File: src/rtl/rvc_cb_exec_pipe.sv
// Two-stage stallable execute pipe for compressed CB-format instructions
// (c.beqz, c.bnez, c.srli, c.srai, c.andi) with flush and illegal reporting.
module rvc_cb_exec_pipe #(
    parameter int unsigned XLEN = 32,
    parameter int unsigned PC_W = 32
) (
    input  logic            iCLK,
    input  logic            iRST,
    input  logic            iFLUSH,
    input  logic            iVALID,
    output logic            oREADY,
    input  logic [15:0]     iIR,
    input  logic [PC_W-1:0] iPC,
    input  logic [XLEN-1:0] iRS,
    input  logic            iREADY,
    output logic            oVALID,
    output logic [4:0]      oRD,
    output logic            oWE,
    output logic [XLEN-1:0] oRESULT,
    output logic            oTAKEN,
    output logic [PC_W-1:0] oNEXT_PC,
    output logic            oILLEGAL
);

    localparam bit IS_RV32 = (XLEN == 32);

    logic            aValid;
    logic [15:0]     aIr;
    logic [PC_W-1:0] aPc;
    logic [XLEN-1:0] aRs;
    logic            bValid;
    logic            bLoad;
    logic            accept;

    logic [5:0]             shamt;
    logic [8:0]             brOff;
    logic [XLEN-1:0]        andImm;
    logic signed [XLEN-1:0] sraVal;
    logic [PC_W-1:0]        pcPlus2;
    logic [PC_W-1:0]        pcBranch;
    logic [4:0]             dRd;
    logic                   dWe;
    logic [XLEN-1:0]        dResult;
    logic                   dTaken;
    logic [PC_W-1:0]        dNextPc;
    logic                   dIllegal;

    // Handshake: B drains or refills, A refills whenever B takes its entry.
    assign bLoad  = aValid && (!bValid || iREADY);
    assign oREADY = !aValid || bLoad;
    assign accept = iVALID && oREADY && !iFLUSH;
    assign oVALID = bValid;

    // Decode and execute the instruction held in stage A.
    always_comb begin
        shamt    = {aIr[12], aIr[6:2]};
        brOff    = {aIr[12], aIr[6:5], aIr[2], aIr[11:10], aIr[4:3], 1'b0};
        andImm   = {{(XLEN-6){aIr[12]}}, aIr[12], aIr[6:2]};
        sraVal   = $signed(aRs) >>> shamt;
        pcPlus2  = aPc + PC_W'(2);
        pcBranch = aPc + {{(PC_W-9){brOff[8]}}, brOff};
        dRd      = {2'b01, aIr[9:7]};
        dWe      = 1'b0;
        dResult  = '0;
        dTaken   = 1'b0;
        dNextPc  = pcPlus2;
        dIllegal = 1'b1;
        if (aIr[1:0] == 2'b01) begin
            case (aIr[15:13])
                3'b110, 3'b111: begin
                    dIllegal = 1'b0;
                    dTaken   = aIr[13] ? (aRs != '0) : (aRs == '0);
                    if (dTaken) begin
                        dNextPc = pcBranch;
                    end
                end
                3'b100: begin
                    case (aIr[11:10])
                        2'b10: begin
                            dIllegal = 1'b0;
                            dWe      = 1'b1;
                            dResult  = aRs & andImm;
                        end
                        2'b00, 2'b01: begin
                            if (!(IS_RV32 && aIr[12])) begin
                                dIllegal = 1'b0;
                                if (shamt == 6'd0) begin
                                    dResult = aRs;
                                end else begin
                                    dWe     = 1'b1;
                                    dResult = aIr[10] ? XLEN'(sraVal) : (aRs >> shamt);
                                end
                            end
                        end
                        default: ;
                    endcase
                end
                default: ;
            endcase
        end
    end

    // Pipeline registers; flush beats accept, reset beats everything.
    always_ff @(posedge iCLK or posedge iRST) begin
        if (iRST) begin
            aValid   <= 1'b0;
            aIr      <= '0;
            aPc      <= '0;
            aRs      <= '0;
            bValid   <= 1'b0;
            oRD      <= '0;
            oWE      <= 1'b0;
            oRESULT  <= '0;
            oTAKEN   <= 1'b0;
            oNEXT_PC <= '0;
            oILLEGAL <= 1'b0;
        end else begin
            if (iFLUSH) begin
                aValid <= 1'b0;
            end else if (accept) begin
                aValid <= 1'b1;
                aIr    <= iIR;
                aPc    <= iPC;
                aRs    <= iRS;
            end else if (bLoad) begin
                aValid <= 1'b0;
            end

            if (iFLUSH) begin
                bValid <= 1'b0;
            end else if (bLoad) begin
                bValid   <= 1'b1;
                oRD      <= dRd;
                oWE      <= dWe;
                oRESULT  <= dResult;
                oTAKEN   <= dTaken;
                oNEXT_PC <= dNextPc;
                oILLEGAL <= dIllegal;
            end else if (iREADY) begin
                bValid <= 1'b0;
            end
        end
    end

endmodule

File: config.mk
export PLATFORM = asap7
export DESIGN_NAME = rvc_cb_exec_pipe
export DESIGN_NICKNAME = d
export VERILOG_FILES = /design/src/rtl/rvc_cb_exec_pipe.sv
export SDC_FILE = /design/constraint.sdc
export NUM_CORES = 1
export LEC_CHECK = 0
export BUFFER_PORTS_ARGS = -buffer_cell BUFx2_ASAP7_75t_R
export CORE_ASPECT_RATIO = 0.8
export CORE_MARGIN = 1.5
export CORE_UTILIZATION = 45
export CORNER = BC
export CTS_CLUSTER_SIZE = 30
export DETAILED_ROUTE_END_ITERATION = 16
export GPL_ROUTABILITY_DRIVEN = 0
export PLACE_DENSITY = 0.66
export SETUP_SLACK_MARGIN = 30.0
export SLEW_MARGIN = 25
export SYNTH_ARGS = -nofsm -noshare
export SYNTH_HDL_FRONTEND = slang
export SYNTH_SLANG_ARGS = --single-unit
File: constraint.sdc
# times in ps, capacitances in fF
create_clock -name iCLK -period 480 [get_ports iCLK]
set_clock_uncertainty 20 [all_clocks]
set_input_delay 24 -clock iCLK [delete_from_list [all_inputs] [get_ports iCLK]]
set_output_delay 24 -clock iCLK [all_outputs]
set_load 2 [all_outputs]
==> impl_metrics.yaml, run 1 <==
place:
  placed_area_um2: 190
  numPortBuffers: 157
  dpl.cell_count: 1732
  dp_worst_setup_slack_ps: 86.6
  hpwl_mm: 3.55
clock_network:
  cts_buffer_depth: 2
  cts_buffers: 17
  htree_levels: 4
  cts.sinks: 153
  root_buffer: "BUFx8"
  postCtsSetupBuffers: 0
  cts_tree: "built"
  clk_transition_reported_paths_ps: 12
  worstSkewPairLatency_ps: 62
drt:
  m2_length_mm: 2.13
  drc: 0
  wl_m4_um: 706
  dr.pass1.iters: 4
  antenna_left: 0
  wl_per_cell_um: 2.45
  m3_wirelength_mm: 2.16
  top_layer: "M5"
  drt_iter0_drc: 585
  vias: 16100
  routed_wl_mm: 5.14
  via_per_inst: 7.66
critical_path:
  cp-start-kind: "flip-flop"
  cp_data_arrival_time_ps: 428
  cp-end-kind: "flip-flop"
  required_ps: 505
  cp-startpoint: "aRs[6]"
  cp_max_fo: 25
  crit_type: "reg2reg"
  reg2reg_from: "aRs[6]"
floorplan:
  die_y_um: 20.7
  core_um2: 387
  start_util_pct: 45.4
  die-width_um: 25.1
  dieArea_um2: 519
  io_pins: 159
  rows: 65
layout:
  instances_no_fill: 2099
  utilization_pct: 57.3
  syn_to_final_growth_pct: 26.2
  layout_common_cells: "BUFx2, OA21x2, NAND2x1, DFFASRHQNx1, TIEHIx1"
  fin_area_um2: 222
  layout_commonest_cell: "BUFx2"
  finalNetCount: 2043
  fillers: 1998
  n_antenna_cell: 0
  drive_gt1_share_pct: 46.8
sta:
  tns_ps: 0
  finalCritPeriodShare_pct: 84.0
  slew_headroom_pct: 38.8
  finalMaxSlewViolations: 0
  max_freq_ghz: 2.48
  timing.final.ws_setup_ps: 77.0
  layout_min_cycle_time_ps: 403
  tightest_slew_ps: 196
  setup_viol: 0
  hold_viol: 0
  rsz0062_at_grt: "false"
power:
  ir_drop_mv: 5.54
  p_leak_uw: 0.128
  p_switching_uw: 758
  swShare_pct: 36.1
  p_per_area_nw_per_um2: 9470
  pwr-share-clk_pct: 28.3
  power_frac_seq_pct: 27.7
  internal_power_uw: 1340
  p_comb_share_pct: 44.1
global_route:
  grt_overflow: 0
  grt_pass1_wl_mm: 7.69
  grt_max_degree: 74
  grt_pass1_vias: 13700
  grt_use_total_pct: 11.6
synth:
  avgSynthCellArea_um2: 0.125
  ys_seq_area_share_pct: 33.0
  syn_area_um2: 176
  synth_top_cell_by_area: "DFFASRHQNx1"
  synth_top_area_share_pct: 33.0
  ys_seq_elements: 153
  syn_inst: 1405
  async_flop_share_pct: 100
  synthFlopType: "DFFASRHQNx1"
  ys.warnings.count: 1
  ys_types: 44
  synth_area_leaders: "DFFASRHQNx1, OA21x2, NAND2x1"
min_path:
  min-delay-start: "iIR[15]"
  hold_class: "in2reg"
outcome:
  run_status: "finished, final reports clean"
run:
  maxCapViolCount: 0
## synthesized netlist by cell type (all sizes together) (5+ instances only)
| cell | number |
|---|---|
| AO22 | 30 |
| AOI211 | 5 |
| XNOR2 | 39 |
| OA21 | 165 |
| NOR2 | 30 |
| NAND2 | 160 |
| AO32 | 18 |
| OR2 | 28 |
| AND2 | 43 |
| OR3 | 69 |
| XOR2 | 17 |
| AND4 | 23 |
| OAI21 | 22 |
| AO21 | 124 |
| AOI21 | 19 |
| OAI22 | 8 |
| AND3 | 39 |
| AO221 | 7 |
| OA211 | 69 |
| OR5 | 11 |
| BUF | 131 |
| DFFASRHQN | 153 |
| INV | 139 |
| AND5 | 9 |
| OR4 | 24 |
## repair_timing
| item | CTS | global route |
|---|---|---|
| hold endpoints to repair | 202 | 0 |
| hold buffers | 336 | 0 |
| gates resized for setup | 0 | 0 |
## state kept, by name, summed over array words and instances (netlist names)
signal / count
aValid: 1
aPc: 32
oWE: 1
oTAKEN: 1
oVALID: 1
oNEXT_PC: 32
oILLEGAL: 1
aRs: 32
oRESULT: 32
oRD: 4
aIr: 16
## layer usage
metal / up-vias / GRT usage [%]
M1: 5834 / -
M7: - / 0
M4: 163 / 3.97
M5: 0 / 2.53
M3: 1339 / 19.6
M2: 8750 / 31.0
M6: 0 / 0
## critical path, stage by stage, from the launching register on
cell and delay [ps]:
DFFASRHQNx1 61, AND4x1 28, AND5x1 31, AND4x1 29
XNOR2x2 39, NAND2x1 70, BUFx3 35, AOI211x1 9
AO21x1 19, XNOR2x2 20, OA21x2 15
## through the flow
| stage | total power (uW) | hold WS, ps |
|---|---|---|
| final | 2100 | 3.72 |
| after global routing | 2160 | 2.81 |
| after CTS | 2090 | 0.630 |
| after detailed placement | 1410 | 18.0 |
| after global placement | 1410 | 17.8 |
| after floorplan | 1300 | 8.88 |
## path summary, 6_finish.rpt
| check | to | slack [ps] | cells past startpoint |
|---|---|---|---|
| min | aIr[15] | 4 | 6 |
| min in group asynchronous | aRs[16] | 13 | 7 |
| max in group asynchronous | oNEXT_PC[3] | 339 | 8 |
| max reg2reg | oNEXT_PC[20] | 77 | 10 |
| max | oNEXT_PC[20] | 77 | 10 |
| min reg2reg | oRD[3] | 19 | 1 |
## cell type report
cell class | instances | area (um2) | area share, %
Tap cell | 130 | 3.79 | 1.71
Multi-Input combinational cell | 980 | 102 | 45.9
Inverter | 139 | 6.11 | 2.76
Clock inverter | 9 | 0.758 | 0.342
Clock buffer | 22 | 6.09 | 2.75
Tie cell | 154 | 6.74 | 3.04
Sequential cell | 153 | 58.0 | 26.2
Timing Repair Buffer | 512 | 38.4 | 17.3
## power by group through the flow
stage | logic (uW) | registers, uW | clock network, uW
finish | 926 | 581 | 593
global route | 958 | 586 | 613
detailed placement | 828 | 586 | 0
floorplan | 761 | 536 | 0
CTS | 911 | 579 | 599
global placement | 825 | 585 | 0
## cell families after synthesis
kind of cell             Yosys count  synth area share [%]
other                              2                0.0498
flip-flops                       153                  33.0
AND/OR/NAND/NOR                  439                  22.7
buffers and inverters            270                  9.02
AO/OA/AOI/OAI                    481                  29.7
XOR/XNOR                          56                  5.13
adder cells (fa/ha/maj)            4                 0.340
Power figures use the tool's default switching activity.
==> run 2, diff against run 1 <==
Settings changed: PLACE_DENSITY 0.66 to 0.68.
Clock period 480 ps to 330 ps, I/O delays scaled along.
==> run 2 against run 1 <==
  * Routed wire length grew 8.8%
  * Critical endpoint is now oNEXT_PC[31]
  * Via count grew 7.1%
  * Sequential cell count is the same
  * Hold slack lost 3.8 ps
  * The flow now finishes with violations (hold timing)
  * Non-clock buffer count grew 216
==> impl_metrics.yaml, run 2 (synthesis gave the netlist of run 1 again) <==
floorplan:
  dieArea_um2: 519
  die_y_um: 20.7
  core_um2: 387
  io_pins: 159
  start_util_pct: 45.4
  die-width_um: 25.1
  rows: 65
min_path:
  hold_class: "in2reg"
  min-delay-start: "iIR[4]"
  holdPathEnd: "aIr[4]"
  holdPathStages: 6
place:
  hpwl_mm: 3.76
  dpl.cell_count: 1814
  numPortBuffers: 157
  dp_worst_setup_slack_ps: 9.24
sta:
  tns_ps: 0
  rsz0062_at_grt: "true"
  tightest_slew_ps: 212
  slew_headroom_pct: 33.7
  max_freq_ghz: 3.16
  layout_min_cycle_time_ps: 317
  timing.final.ws_setup_ps: 13.1
  finalCritPeriodShare_pct: 96.0
  finalMaxSlewViolations: 0
  hold_viol: 1
  setup_viol: 0
  holdWs_ps: -0.0567
clock_network:
  cts.sinks: 153
  worstSkewPairLatency_ps: 61
  cts_buffer_depth: 2
  root_buffer: "BUFx8"
  cts_buffers: 17
  cts_tree: "built"
  clk_transition_reported_paths_ps: 12
  htree_levels: 4
global_route:
  grt_max_degree: 57
  grt_overflow: 0
  grt_pass1_vias: 14700
  grt_pass1_wl_mm: 8.16
  grt_use_total_pct: 12.3
critical_path:
  r2r_cells: 9
  cp-start-kind: "flip-flop"
  r2r-end: "oNEXT_PC[31]"
  reg2reg_from: "aPc[1]"
  cp_max_fo: 4
  cp_data_arrival_time_ps: 342
  r2r_setup_slack_ps: 13
  cp-end-kind: "flip-flop"
  required_ps: 355
  crit_type: "reg2reg"
layout:
  n_antenna_cell: 0
  finalNetCount: 2261
  layout_common_cells: "BUFx2, OA21x2, DFFASRHQNx1, TIEHIx1, NAND2x1"
  syn_to_final_growth_pct: 38.2
  layout_commonest_cell: "BUFx2"
  drive_gt1_share_pct: 53.2
  instances_no_fill: 2318
drt:
  drt_iter0_drc: 414
  antenna_left: 0
  dr.pass1.iters: 4
  wl_m4_um: 956
  drc: 0
  wl_per_cell_um: 2.41
  m2_length_mm: 2.06
  routed_wl_mm: 5.59
  vias: 17200
  m3_wirelength_mm: 2.43
  via_per_inst: 7.43
power:
  p_leak_uw: 0.145
  p_per_area_nw_per_um2: 13400
  swShare_pct: 36.7
  ir_drop_mv: 6.68
  pwr-share-clk_pct: 26.9
  p_switching_uw: 1190
  power_frac_seq_pct: 24.1
  internal_power_uw: 2050
  p_comb_share_pct: 49.0
run:
  maxCapViolCount: 0
outcome:
  run_status: "finished with violations"
  violations: "hold timing"
==> run 2: worst max-delay path by stage <==
| stage | depth (start not counted) | startpoint | end |
|---|---|---|---|
| 2_1_floorplan | 15 | aIr[3] | oNEXT_PC[17] |
| 3_3_place_gp | 9 | aPc[1] | oNEXT_PC[31] |
| 3_5_place_dp | 9 | aPc[1] | oNEXT_PC[31] |
| 4_1_cts | 9 | aPc[1] | oNEXT_PC[31] |
| 5_1_grt | 12 | aIr[3] | oRESULT[15] |
| 6_report | 9 | aPc[1] | oNEXT_PC[31] |
==> run 2: metrics by stage <==
stage               util, %  cell area (um2)  total power, uW
finish                 62.8              243             3240
global route           62.8              243             3320
CTS                    61.4              237             3180
detailed placement     51.1              198             2130
global placement       51.1              198             2120
floorplan                 -              183             1900
==> run 2: critical path, cell delays in order, from the launching register on <==
cell,delay [ps]
DFFASRHQNx1,53
OR5x1,37
OR5x1,36
OR2x2,21
OR3x2,29
OR4x1,38
OAI21x1,12
OA21x2,19
XNOR2x2,21
AO21x1,13
==> run 2: per-layer routing <==
metal	part of all wire [%]	global-route usage, %	up-vias
M1	-	-	6277
M2	37	31.2	9138
M3	43	21.2	1666
M4	17	5.56	152
M5	2.5	2.57	0
M6	0	0	0
M7	0	0	-
==> run 2: area by class of cell <==
class,count,area (um2)
clock buffer,19,5.61
inverter,139,6.15
tie,154,6.74
sequential,153,58.0
multi-input combinational,982,103
tap,130,3.79
fill,1975,144
clock inverter,13,1.91
timing repair buffer,728,57.6
==> run 2: power by group through the flow <==
stage	logic (uW)	clock network [uW]	registers, uW
6_report	1590	871	781
5_1_grt	1640	898	785
2_1_floorplan	1120	0	776
4_1_cts	1520	874	778
3_5_place_dp	1340	0	791
3_3_place_gp	1330	0	788
==> run 2: what timing repair did <==
| action | CTS | global route |
|---|---|---|
| pin swaps | 43 | 52 |
| cloned | 6 | 3 |
| setup buffers | 33 | 13 |
| endpoints found under the hold margin | 148 | 20 |
| hold buffers | 378 | 39 |
| setup endpoints to repair | 44 | 53 |
| resized for setup | 31 | 29 |
==> run 3, diff against run 2 <==
Settings changed: CORE_MARGIN 1.5 to 0.5, CORE_UTILIZATION 45 to 54, PLACE_DENSITY 0.68 to 0.79.
==> run 3 against run 2 <==
  * The flow now finishes without violations
  * Sequential share of layout area grew 0.31 points
  * Non-clock buffer count up 5
  * Critical path type unchanged
  * Combinational power is essentially flat
  * Setup slack worse by 8.8 ps
  * Critical endpoint is now oNEXT_PC[24]
  * Routed wire length grew 6.2%
  * Critical path depth up 1
==> impl_metrics.yaml, run 3 (synthesis gave the netlist of run 1 again) <==
drt:
  drt_iter0_drc: 449
  vias: 18300
  routed_wl_mm: 5.93
  top_layer: "M6"
  wl_per_cell_um: 2.57
  m3_wirelength_mm: 2.72
  antenna_left: 0
  m2_length_mm: 1.88
  wl_m4_mm: 1.15
  dr.pass1.iters: 4
  drc: 0
  via_per_inst: 7.92
critical_path:
  cp-startpoint: "aRs[28]"
  r2r-end: "oNEXT_PC[24]"
  cp-endpoint: "oNEXT_PC[24]"
  r2r_cells: 10
  cp-end-kind: "flip-flop"
  required_ps: 359
  crit_type: "reg2reg"
  cp-start-kind: "flip-flop"
  cp_data_arrival_time_ps: 355
  r2r_setup_slack_ps: 4
  cp_max_fo: 6
  reg2reg_from: "aRs[28]"
sta:
  finalMaxSlewViolations: 0
  holdWs_ps: 5.68
  timing.final.ws_setup_ps: 4.22
  max_freq_ghz: 3.07
  rsz0062_at_grt: "true"
  finalCritPeriodShare_pct: 98.7
  tightest_slew_ps: 206
  setup_viol: 0
  slew_headroom_pct: 35.7
  hold_viol: 0
  layout_min_cycle_time_ps: 326
layout:
  multi_input_comb_area_um2: 103
  layout_commonest_cell: "BUFx2"
  layout_common_cells: "BUFx2, OA21x2, NAND2x1, DFFASRHQNx1, TIEHIx1"
  utilization_pct: 74.9
  n_antenna_cell: 0
  fin_area_um2: 240
  fillers: 1434
  syn_to_final_growth_pct: 36.4
  finalNetCount: 2265
  regArea_um2: 58.0
  drive_gt1_share_pct: 53.1
clock_network:
  cts_buffers: 17
  htree_levels: 4
  cts_tree: "built"
  root_buffer: "BUFx4"
  cts_buffer_depth: 2
  cts.sinks: 153
  clk_transition_reported_paths_ps: 13
  worstSkewPairLatency_ps: 65
floorplan:
  start_util_pct: 54.9
  die-width_um: 21.2
  dieArea_um2: 363
  rows: 59
  io_pins: 159
  core_um2: 320
  die_y_um: 17.1
power:
  p_leak_uw: 0.143
  p_per_area_nw_per_um2: 12700
  ir_drop_mv: 5.67
global_route:
  grt_pass1_vias: 15100
  grt_pass1_wl_mm: 8.21
  grt_overflow: 0
  grt_max_degree: 49
  grt_use_total_pct: 17.7
min_path:
  hold_class: "in2async"
place:
  numPortBuffers: 157
  placed_area_um2: 197
  dp_worst_setup_slack_ps: 4.66
  hpwl_mm: 3.46
outcome:
  run_status: "finished, final reports clean"
run:
  maxCapViolCount: 0
[run 3: layout make-up]
type                       instances  area share [%]
tap                              118            1.44
multi-input combinational        981            42.8
clock buffer                      23            1.76
inverter                         139            2.56
sequential                       153            24.2
tie                              154            2.81
timing repair buffer             733            24.1
clock inverter                     8           0.304
[run 3: power by group]
part,switching [uW],internal [uW]
logic,758,840
registers,95.2,696
clock network,293,368
[run 3: layer usage]
metal  global-route usage (%)  up-vias
M7                          0        -
M6                          0        0
M5                       3.60        8
M4                       7.05      221
M3                       32.5     2268
M2                       44.4     9507
M1                          -     6281
[run 3: what timing repair did]
item | 4_1_cts | 5_1_grt
pin swaps | 21 | 29
hold endpoints to repair | 149 | 23
setup buffers | 27 | 24
resized for setup | 25 | 26
hold buffers | 373 | 46
endpoints found under the setup margin | 48 | 50
cloned | 2 | 5
[run 3: worst min-delay path by stage]
| stage | from | to |
|---|---|---|
| final | iRST | oRESULT[12] |
| after global routing | iPC[23] | aPc[23] |
| after CTS | iPC[5] | aPc[5] |
| after detailed placement | iRS[18] | aRs[18] |
| after global placement | iPC[0] | aPc[0] |
| after floorplan | iIR[3] | aIr[3] |
[run 3: through the flow]
| step | total power (uW) | std cells | setup TNS (ps) |
|---|---|---|---|
| floorplan | 1900 | 1557 | -77.2 |
| global placement | 2110 | 1801 | 0 |
| detailed placement | 2120 | 1801 | 0 |
| CTS | 2930 | 2234 | 0 |
| global route | 3110 | 2309 | -1.76 |
| finish | 3050 | 2309 | 0 |
[run 3: worst max-delay path, stage by stage (launching register included)]
cell and delay [ps]:
DFFASRHQNx1 46, AND4x1 27, AND5x1 31, AND4x1 28, XNOR2x2 36, BUFx6f 19, AND3x2 16, OA211x2 28
AO221x1 26, XNOR2x1 10, AO21x2 17
